**src/rtl/parity_check_buffer.sv**
```systemverilog
// parity_check_buffer: registered parity checker feeding a small
// first-word-fall-through FIFO. Each accepted beat is stored with its
// parity verdict; a saturating counter tallies bad beats.
// Optional build macro: PARITY_DROP_BAD_EN. When defined, bad beats are
// still handshaken and counted but are not written into the buffer.
module parity_check_buffer #(
   parameter int DATA_W     = 8,
   parameter int DEPTH      = 2,
   parameter int PARITY_ODD = 0,
   parameter int CNT_W      = 8
) (
   input  logic              CLK,
   input  logic              RST,
   input  logic              IN_VALID,
   output logic              IN_READY,
   input  logic [DATA_W-1:0] DATA_IN,
   input  logic              PARITY_CHECK_BIT,
   output logic              OUT_VALID,
   input  logic              OUT_READY,
   output logic [DATA_W-1:0] DATA_OUT,
   output logic              DATA_VALID,
   output logic              REG_FULL,
   output logic [CNT_W-1:0]  ERR_COUNT,
   input  logic              CLR_ERR
);

   localparam int          AW     = (DEPTH > 1) ? $clog2(DEPTH) : 1;
   localparam logic [AW:0] C_FULL = (AW+1)'(DEPTH);
   localparam logic        C_ODD  = (PARITY_ODD != 0);

   logic [DATA_W-1:0] r_data [DEPTH];
   logic [DEPTH-1:0]  r_vld;
   logic [AW-1:0]     r_wptr;
   logic [AW-1:0]     r_rptr;
   logic [AW:0]       r_count;
   logic [CNT_W-1:0]  r_err;

   logic w_full;
   logic w_push;
   logic w_pop;
   logic w_good;
   logic w_write;

   assign w_full = (r_count == C_FULL);
   assign w_push = IN_VALID && !w_full;
   assign w_pop  = OUT_VALID && OUT_READY;
   assign w_good = ~(^DATA_IN ^ PARITY_CHECK_BIT ^ C_ODD);

`ifdef PARITY_DROP_BAD_EN
   // Bad beats complete the handshake but never occupy a slot.
   assign w_write = w_push && w_good;
`else
   assign w_write = w_push;
`endif

   assign IN_READY   = !w_full;
   assign REG_FULL   = w_full;
   assign OUT_VALID  = (r_count != '0);
   assign DATA_OUT   = r_data[r_rptr];
   assign DATA_VALID = r_vld[r_rptr];
   assign ERR_COUNT  = r_err;

   // Buffer storage, pointers and occupancy; storage is cleared so outputs are never X.
   always_ff @(posedge CLK) begin
      if (RST) begin
         for (int unsigned i = 0; i < DEPTH; i++) begin
            r_data[i] <= '0;
         end
         r_vld   <= '0;
         r_wptr  <= '0;
         r_rptr  <= '0;
         r_count <= '0;
      end else begin
         if (w_write) begin
            r_data[r_wptr] <= DATA_IN;
            r_vld[r_wptr]  <= w_good;
            r_wptr         <= r_wptr + 1'b1;
         end
         if (w_pop) begin
            r_rptr <= r_rptr + 1'b1;
         end
         case ({w_write, w_pop})
            2'b10:   r_count <= r_count + 1'b1;
            2'b01:   r_count <= r_count - 1'b1;
            default: r_count <= r_count;
         endcase
      end
   end

   // Saturating count of bad pushes; clear wins over a same-cycle increment.
   always_ff @(posedge CLK) begin
      if (RST || CLR_ERR) begin
         r_err <= '0;
      end else if (w_push && !w_good && (r_err != '1)) begin
         r_err <= r_err + 1'b1;
      end
   end

endmodule

```
**config.mk**
```make
export PLATFORM = ihp-sg13g2
export DESIGN_NAME = parity_check_buffer
export DESIGN_NICKNAME = d
export VERILOG_FILES = /design/src/rtl/parity_check_buffer.sv
export SDC_FILE = /design/constraint.sdc
export NUM_CORES = 1
export LEC_CHECK = 0
export CAP_MARGIN = 20
export CORE_ASPECT_RATIO = 0.75
export CORE_MARGIN = 22
export CORE_UTILIZATION = 35
export CTS_BUF_LIST = sg13g2_buf_4 sg13g2_buf_8
export DETAILED_ROUTE_END_ITERATION = 16
export DONT_BUFFER_PORTS = 1
export PLACE_DENSITY_LB_ADDON = 0.05
export SYNTH_ARGS = -nofsm -noshare
export SYNTH_HDL_FRONTEND = slang
export SYNTH_SLANG_ARGS = --single-unit
```
**constraint.sdc**
```tcl
create_clock -name CLK -period 1.75 [get_ports CLK]
set_clock_uncertainty 0.2 [all_clocks]
set_input_delay 0.175 -clock CLK [delete_from_list [all_inputs] [get_ports CLK]]
set_output_delay 0.175 -clock CLK [all_outputs]
set_load 0.01 [all_outputs]
```
Word-level counts from Yosys, hierarchy flattened --
Memory sizes are Yosys's and may differ from the RTL's. A register that Yosys moved wholly into a read port is not among the register bits. Cells that the tools add are included.
Storage, ports and cells: register bits after elaboration 14, bits in writable memories 16, input bits 14, output and inout bits 20, memories 1
Operators by class: add/sub/neg operators 5, $lt $le $gt $ge 3, eq/ne operators 4, multiplexer cells 16, bitwise gates (word level) 2, reduce and logical (&&, ||, !) cells 11
Memory list:
- r_data | depth 2, width 8, read ports 1, clocked after memory_dff 1, write ports 2, RTL line 31 | logic [DATA_W-1:0] r_data [DEPTH];
Operator list (count):
- $mux 1 | 12
- $add 8x1->8 const B | 1
- $mux 8 | 1
- $ne 8x8->1 const B | 1
- $reduce_or 8->1 | 1
- $reduce_xor 8->1 | 1
- $logic_and 1x1->1 | 5
- $eq 2x2->1 const B | 2
- $lt 1x2->1 const B | 2
- $pmux 2 s2 | 1
- $reduce_bool 2->1 | 2
- $add 1x1->1 const B | 2
- $add 2x1->2 const B | 1
- $bwmux 2 | 1
- $eq 2x1->1 const B | 1
- $sub 2x1->2 const B | 1
- $demux 1 s1 | 1
- $ge 1x1->1 const B | 1
- $logic_not 1->1 | 1
- $logic_or 1x1->1 | 1
- $not 1->1 | 1
- $xor 1x1->1 | 1

Depth between registers and ports, before layout --
Gate-level depths: netlist (run 1).
depth after elaboration 8, mapped depth 7, gate-level depth less buffers 5

Worst setup path before layout (run 1) --
Ideal clock, no wire load.
path kind reg-to-reg, start point register r_err[2] (netlist: ERR_COUNT[2]), end point register r_err[1] (netlist: ERR_COUNT[1]), data arrival time 1.132 ns, required time 1.432 ns, slack 0.300 ns, stages on the path, launching flop included 6, period minus slack after synthesis 1.450 ns, path through dfrbpq_1 -> nand4_1 -> nor4_2 -> nor3_1 -> mux2_1 -> mux2_1
On the way: word-level cells in the longest chain between the ends 2
Ends and longest elaborated chain:
- from (decl) | RTL line 36 | logic [CNT_W-1:0] r_err;
- from (signal assigned) | RTL line 95 | r_err <= r_err + 1'b1;
- $ne 8x8->1 | RTL line 94 | end else if (w_push && !w_good && (r_err != '1)) begin
- $logic_and 1x1->1 | RTL line 94
Every way passes these cells. A chain may end at the register's enable or synchronous reset.

Worst setup path in the final report (run 1) --
start point register r_err[2] (netlist: ERR_COUNT[2]), end point register r_err[2] (netlist: ERR_COUNT[2])
On the way: word-level cells in the longest chain between the ends 2, elaborated cells on any way between the ends 3
Ends and longest elaborated chain:
- parallel branches: the longest is 2 deep, another holds $add 8x1->8
Several ways; the timed one is not identified.

==> results of run 1 <==
worst max-delay path: stages (launching register included):
cell,delay [ns]
dfrbpq_1,0.26
nand4_1,0.21
nor4_2,0.24
buf_1,0.18
nor3_1,0.07
mux2_1,0.15
mux2_1,0.14
through the flow:
step / instances / total power [W] / utilization (%) / worst slack, ns / hold WS, ns
after floorplan: 218 / 0.00117 / - / 0.300 / 0.0762
after global placement: 219 / 0.00120 / 39.3 / 0.204 / 0.0360
after detailed placement: 219 / 0.00120 / 39.3 / 0.163 / 0.0382
after CTS: 243 / 0.00159 / 43.5 / 0.184 / 0.0343
after global routing: 245 / 0.00164 / 43.6 / 0.0246 / 0.0527
final: 245 / 0.00158 / 43.6 / 0.187 / 0.0300
power by group through the flow:
stage	registers, W	clock network (W)	logic, W
detailed placement	0.00103	0	0.000174
finish	0.00102	0.000364	0.000200
global route	0.00102	0.000404	0.000221
CTS	0.00102	0.000375	0.000201
global placement	0.00103	0	0.000172
floorplan	0.00102	0	0.000147
cell families after synthesis:
family	count (synthesis)	share of synthesized area (%)
mux	30	17.0
flops	31	47.4
buf+inv	16	3.17
xor+xnor	10	4.53
compound gates	21	6.40
simple gates	79	21.2
other cells	1	0.227
routing by layer:
| metal | wire, µm | up-vias | share of wire, % |
|---|---|---|---|
| Metal5 | 0 | - | 0 |
| Metal4 | 15 | 0 | 0.23 |
| Metal3 | 3240 | 10 | 49 |
| Metal2 | 3390 | 653 | 51 |
| Metal1 | - | 752 | - |
worst paths after layout:
kind / start / endpoint / slack [ns] / cells past startpoint
setup / recovery: ERR_COUNT[2] / ERR_COUNT[2] / 0.19 / 6
hold / removal: CLR_ERR / ERR_COUNT[6] / 0.03 / 2
setup reg to reg: ERR_COUNT[2] / ERR_COUNT[2] / 0.19 / 6
hold reg to reg: r_data[0][0] / r_data[0][0] / 0.10 / 2
flip-flops by register name (all words and copies together) (netlist names), named ones only:
signal and count:
r_wptr 1, r_data 16, r_rptr 1, r_vld 2, r_count 2, ERR_COUNT 8
cell usage after synthesis:
master     n
o21ai_1    3
nor4_2     1
a221oi_1   2
xnor2_1    8
a21o_1     1
a21oi_1   15
nand2b_1   3
and2_1    14
xor2_1     2
and4_1     1
nor2_1    12
nand4_1    2
nand3b_1   1
tiehi      1
inv_1      8
nand3_1    8
or2_1      2
nor4_1     2
buf_1      8
nand2_1   24
dfrbpq_1  31
nor3_1     9
mux2_1    30
area by class of cell:
cell class	instances	area share [%]
Tie cell	31	5.91
Clock inverter	1	0.143
Multi-Input combinational cell	140	41.4
Inverter	8	1.14
Timing Repair Buffer	25	8.15
Sequential cell	31	39.9
Clock buffer	9	3.43
==> flow_summary.yaml, run 1 <==
sta:
  clock.fmax_ghz: 0.640
  slew_viol_final: 0
  setup_viol: 0
  slew_headroom_pct: 81.4
  period_share_pct: 89.3
  finalHoldViolCount: 0
  period_needed_ns: 1.56
  rsz0062_at_grt: "false"
  setup_tns_ns: 0
  tightest_slew_ns: 0.467
  drv_fanout: 0
power:
  p_leak_nw: 321
  p_sw_w: 0.000291
  p_per_area_mw_per_mm2: 415
  p_seq_share_pct: 64.3
  combPwrFrac_pct: 12.6
  irDropWorstVdd_mv: 3.36
  switching_share_pct: 18.4
  p_int_w: 0.00129
  clkPwrFrac_pct: 23.0
clocking:
  clock_path_buffers: 2
  cts_buffers: 9
  cts_setup_buffers: 0
  cts_tree: "done"
  clk_pin_slew_ns: 0.04
  ctsRootBufferMaster: "buf_4"
  h-tree-depth: 3
  cts_resized: 0
  insertion_delay_ns: 0.22
  clock-sinks: 31
  postCtsHoldBufs: 14
worst_setup_path:
  start_kind: "flip-flop"
  path_max_fanout: 6
  required_ns: 1.66
  arrival_ns: 1.47
  end_kind: "flip-flop"
  worstSetupPathType: "flip-flop to flip-flop"
worst_hold_path:
  min_path_type: "primary input to flip-flop"
grt:
  busiest_layer: "Metal2"
  gr-total-overflow: 0
  use_metal2_pct: 11.9
  grt_max_degree: 16
  metal3_usage_pct: 8.38
  grt_pass1_wl_mm: 10.3
  use_metal4_pct: 0
  grt_pass1_vias: 1500
  antenna_found_initial: 0
  track_usage_pct: 4.97
finish:
  nets: 260
  multiInputGateArea_mm2: 0.00157
  syn2layout_area_growth_pct: 18.9
  final_cell_mix: "dfrbpq_1, tiehi, mux2_1"
  drive_above_1_share_pct: 4.49
  seq_area_mm2: 0.00152
  antenna_cells: 0
  fin_area_mm2: 0.00381
  nFillCells: 544
floorplan:
  core_mm2: 0.00873
  tap_cells: 0
  die_w_um: 154
  die_h_um: 127
  die_area_mm2: 0.0196
  rows: 21
  start_util_pct: 36.7
  io_pins: 34
job:
  max_cap_viol_count: 0
logic_synthesis:
  syn_area_per_cell_um2: 17.0
  syn_inst: 188
  synth_seq_area_share_pct: 47.4
  synth_warnings: 1
  synthTopCellsByArea: "dfrbpq_1, mux2_1, nand2_1"
  netlist.area_leader.share_pct: 47.4
  syn-cell-area_mm2: 0.00320
  yosysTopAreaCell: "dfrbpq_1"
  ys_seq_elements: 31
  synth_cell_types: 23
placed_design:
  dp_hpwl_mm: 4.79
  port_buffers: 0
  place_area_mm2: 0.00343
  gp_congestion: 0.513
route:
  num_vias: 1415
  drt_iter0_drc: 51
  finalWirelength_mm: 6.65
  avgViaCountPerCell: 5.78
  route.detailed.drc: 0
  detail_route.wl_per_cell_um: 27.1
  firstDrtPassIters: 4
  ant_nets: 0
status:
  status: "completed"
No activity file was read; power rests on OpenSTA's default activity.
==> run 2: changes to the inputs <==
CORE_UTILIZATION = 45   (was 35)
==> run 2 against run 1 <==
Power rose by 0.12%. Design area rose by 0.38%. First-iteration DRC count rose by 33%. Register-to-register slack got worse by 0.05 ns. Highest routed layer unchanged. Critical path depth did not move. Cell count rose by 0.41%. Die area fell by 16%.
==> flow_summary.yaml, run 2 (synthesized netlist as in run 1, its figures left out) <==
worst_setup_path:
  path_max_fanout: 4
  startpoint: "OUT_READY"
  r2r_start: "r_count[0]"
  worstSetupPathType: "primary input to flip-flop"
  rrSetupSlack_ns: 0.14
  arrival_ns: 1.58
  required_ns: 1.66
  start_kind: "primary input"
  timing.rr.end: "r_count[0]"
  rr_worst_depth: 6
  end_kind: "flip-flop"
sta:
  clock.fmax_ghz: 0.598
  setup_tns_ns: 0
  slew_headroom_pct: 81.5
  tightest_slew_ns: 0.464
  setup_viol: 0
  drv_fanout: 0
  rsz0062_at_grt: "false"
  slew_viol_final: 0
  period_share_pct: 95.5
  period_needed_ns: 1.67
  finalHoldViolCount: 0
route:
  drt_iter0_drc: 68
  firstDrtPassIters: 4
  ant_nets: 0
  finalWirelength_mm: 6.39
  route.detailed.drc: 0
  routed-wl-metal3_mm: 2.89
  detail_route.wl_per_cell_um: 26.0
  drt-metal2-wl_mm: 3.36
  avgViaCountPerCell: 5.63
  num_vias: 1385
  dr_wl_metal4_um: 139
finish:
  nets: 261
  antenna_cells: 0
  seq_area_mm2: 0.00152
  syn2layout_area_growth_pct: 19.4
  final_cell_mix: "dfrbpq_1, tiehi, mux2_1"
  finish.utilization_pct: 54.9
  largest_register_ffs: 16
  drive_above_1_share_pct: 4.07
  largest-register: "r_data"
  multiInputGateArea_mm2: 0.00157
  nFillCells: 393
clocking:
  h-tree-depth: 3
  clk_pin_slew_ns: 0.04
  clock_path_buffers: 2
  insertion_delay_ns: 0.23
  cts_tree: "done"
  cts_buffers: 9
  ctsRootBufferMaster: "buf_4"
  cts_resized: 0
  clock-sinks: 31
floorplan:
  tap_cells: 0
  die_h_um: 117
  die_w_um: 141
  core_mm2: 0.00696
  start_util_pct: 46.0
  io_pins: 34
  rows: 19
  die_area_mm2: 0.0166
power:
  p_leak_nw: 212
  p_per_area_mw_per_mm2: 414
  irDropWorstVdd_mv: 1.63
worst_hold_path:
  min_from: "CLR_ERR"
  min_to: "ERR_COUNT[6]"
  hold_path_depth: 2
  min_path_type: "primary input to flip-flop"
placed_design:
  gp_congestion: 0.487
  dp_hpwl_mm: 4.62
  port_buffers: 0
job:
  max_cap_viol_count: 0
grt:
  antenna_found_initial: 0
  gr-total-overflow: 0
  grt_pass1_vias: 1520
  grt_pass1_wl_mm: 10.1
  grt_max_degree: 16
  track_usage_pct: 5.68
status:
  status: "completed"
## run 2: cell types whose count changed in the layout (fill, tap and decap cells not counted), sizes merged
cell	before	now
dlygate4sd3	14	15
## run 2: cell type report
cell class | count | area share (%)
clock buffer | 9 | 3.42
clock inverter | 1 | 0.142
inverter | 8 | 1.14
multi-input combinational | 140 | 41.2
sequential | 31 | 39.7
tie | 31 | 5.89
timing repair buffer | 26 | 8.50
## run 2: through the flow
stage | area [µm²] | cells | power, W | hold WS (ns) | setup slack (ns)
6_report | 3820 | 246 | 0.00158 | 0.0164 | 0.0790
5_1_grt | 3820 | 246 | 0.00165 | 0.0250 | 0.0270
4_1_cts | 3810 | 244 | 0.00159 | 0.00268 | 0.101
3_5_place_dp | 3430 | 219 | 0.00120 | 0.0366 | 0.182
3_3_place_gp | 3430 | 219 | 0.00120 | 0.0357 | 0.202
2_1_floorplan | 3420 | 218 | 0.00117 | 0.0762 | 0.300
## run 2: report_power, final
group	internal, W	total (W)	switching (W)
clock	0.000189	0.000365	0.000176
sequential	0.00100	0.00102	0.0000170
combinational	0.000101	0.000200	0.0000991
total	0.00129	0.00158	0.000292
## run 2: what timing repair did
action,4_1_cts,5_1_grt
setup buffers,0,0
hold buffers,15,0
hold endpoints to repair,23,0
## run 2: how the worst max path moves through the flow
stage / cells after the start / slack (ns) / end
2_1_floorplan: 5 / 0.30 / ERR_COUNT[1]
3_3_place_gp: 5 / 0.20 / ERR_COUNT[6]
6_report: 6 / 0.08 / r_count[0]
5_1_grt: 6 / 0.03 / r_count[0]
3_5_place_dp: 5 / 0.18 / ERR_COUNT[5]
4_1_cts: 6 / 0.10 / r_count[0]
## run 2: worst max-delay path, cell delays in order
cell           delay (ns)
dlygate4sd3_1        0.40
nor3_1               0.12
a21oi_1              0.05
dlygate4sd3_1        0.39
a21oi_1              0.07
dlygate4sd3_1        0.37
## run 2: per-layer routing
layer   share of wire [%]  track usage [%]
Metal2                 53             13.9
Metal3                 45             9.18
Metal4                2.2            0.196
Metal5                  0                0
==> run 3: changes to the inputs <==
RECOVER_POWER = 25   (was not set)
clock period = 1.5 ns   (was 1.75 ns; I/O delays follow)
==> run 3 against run 2 <==
Cell count is 2.4% higher. Sequential cell count stayed put. Via count is 2.9% higher. Worst setup slack worse by 0.013 ns. Largest cell class unchanged. Critical endpoint is now ERR_COUNT[3]. Count of clock-buffer cells in the layout stayed put. Combinational power is 17% higher. First-iteration DRC count is 25% lower. Wire length is 1.2% higher. Critical path depth stayed put. Non-clock buffer count is 6 higher. Hold slack worse by 0.012 ns.
==> flow_summary.yaml, run 3 (synthesized netlist as in run 1, its figures left out) <==
route:
  drt_iter0_drc: 51
  avgViaCountPerCell: 5.65
  ant_nets: 0
  num_vias: 1425
  firstDrtPassIters: 3
  detail_route.wl_per_cell_um: 25.7
  route.detailed.drc: 0
  finalWirelength_mm: 6.47
worst_setup_path:
  path_max_fanout: 8
  slowest_stage: "dlygate4sd3_1"
  cpPeakStageDelay_ns: 0.40
  worstSetupPathType: "primary input to flip-flop"
  required_ns: 1.41
  cp_top_family: "buffers and inverters"
  arrival_ns: 1.34
  start_kind: "primary input"
  end_kind: "flip-flop"
  cp_cell_sequence: "dlygate4sd3_1, buf_1, buf_2, or2_1, nor2_1, mux2_1"
  path_buf_inv: 3
finish:
  seq_area_mm2: 0.00152
  instances_no_fill: 252
  antenna_cells: 0
  largest_register_ffs: 16
  nFillCells: 386
  multiInputGateArea_mm2: 0.00159
  largest-register: "r_data"
  nets: 267
  syn2layout_area_growth_pct: 20.7
  final_cell_mix: "dfrbpq_1, tiehi, mux2_1"
  drive_above_1_share_pct: 6.35
  finish.utilization_pct: 55.5
placed_design:
  port_buffers: 0
  gp_congestion: 0.488
  dp_cells: 225
  dp_hpwl_mm: 4.83
sta:
  period_needed_ns: 1.43
  tightest_slew_ns: 0.482
  setup_tns_ns: 0
  finalHoldViolCount: 0
  period_share_pct: 95.6
  fin_hold_ws_ns: 0.00482
  clock.fmax_ghz: 0.697
  slew_headroom_pct: 80.8
  drv_fanout: 0
  slew_viol_final: 0
  setup_viol: 0
clocking:
  h-tree-depth: 3
  clk_pin_slew_ns: 0.04
  insertion_delay_ns: 0.23
  clock-sinks: 31
  cts_tree: "done"
  ctsRootBufferMaster: "buf_4"
  cts_buffers: 9
  clock_path_buffers: 2
power:
  p_per_area_mw_per_mm2: 475
  p_leak_nw: 212
  finalPower_w: 0.00184
  irDropWorstVdd_mv: 3.17
floorplan:
  die_area_mm2: 0.0166
  start_util_pct: 46.0
  tap_cells: 0
  io_pins: 34
  rows: 19
  die_h_um: 117
  core_mm2: 0.00696
  die_w_um: 141
grt:
  grt_pass1_vias: 1523
  gr-total-overflow: 0
  track_usage_pct: 5.68
  antenna_found_initial: 0
  grt_pass1_wl_mm: 10.1
  grt_max_degree: 17
job:
  max_cap_viol_count: 0
worst_hold_path:
  min_path_type: "primary input to flip-flop"
status:
  status: "completed"
==> run 3: worst paths after layout <==
kind / cells after the start / startpoint / endpoint / slack, ns
worst min-delay path: 3 / IN_VALID / r_wptr / 0.005
worst max register to register: 7 / ERR_COUNT[0] / ERR_COUNT[3] / 0.08
worst max-delay path: 6 / RST / ERR_COUNT[3] / 0.07
worst min register to register: 2 / r_data[0][3] / r_data[0][3] / 0.11
==> run 3: what timing repair did <==
action | 4_1_cts | 5_1_grt
endpoints found under the setup margin | 0 | 6
hold endpoints to repair | 26 | 0
setup buffers | 0 | 2
gates resized for setup | 0 | 4
hold buffers | 13 | 0
==> run 3: layout make-up <==
class                   count  area share, %
clock buffers               9           3.38
multi-input cells         140           41.0
flip-flops and latches     31           39.3
tie cells                  31           5.82
clock inverters             1          0.141
repair buffers             32           9.24
inverters                   8           1.13
==> run 3: layer usage <==
| layer | global-route usage (%) | vias to the layer above | wire length, µm |
|---|---|---|---|
| Metal1 | - | 767 | - |
| Metal2 | 14.0 | 648 | 3430 |
| Metal5 | 0 | - | 0 |
| Metal3 | 9.25 | 10 | 3000 |
| Metal4 | 0 | 0 | 35 |
==> run 3: tightest hold or removal path, cell delays in order <==
cell and delay (ns):
nand2_1 0.12, nand2_1 0.07, a21oi_1 0.05
==> run 3: power by group <==
part | internal (W) | switching [W] | total [W]
sequential | 0.00117 | 0.0000198 | 0.00119
clock | 0.000221 | 0.000196 | 0.000417
combinational | 0.000117 | 0.000118 | 0.000235
==> run 3: through the flow <==
stage,instance area [µm²],worst slack [ns]
floorplan,3420,0.0504
global placement,3470,0.0119
detailed placement,3470,-0.0430
CTS,3820,0.0567
global route,3870,-0.0333
finish,3870,0.0658
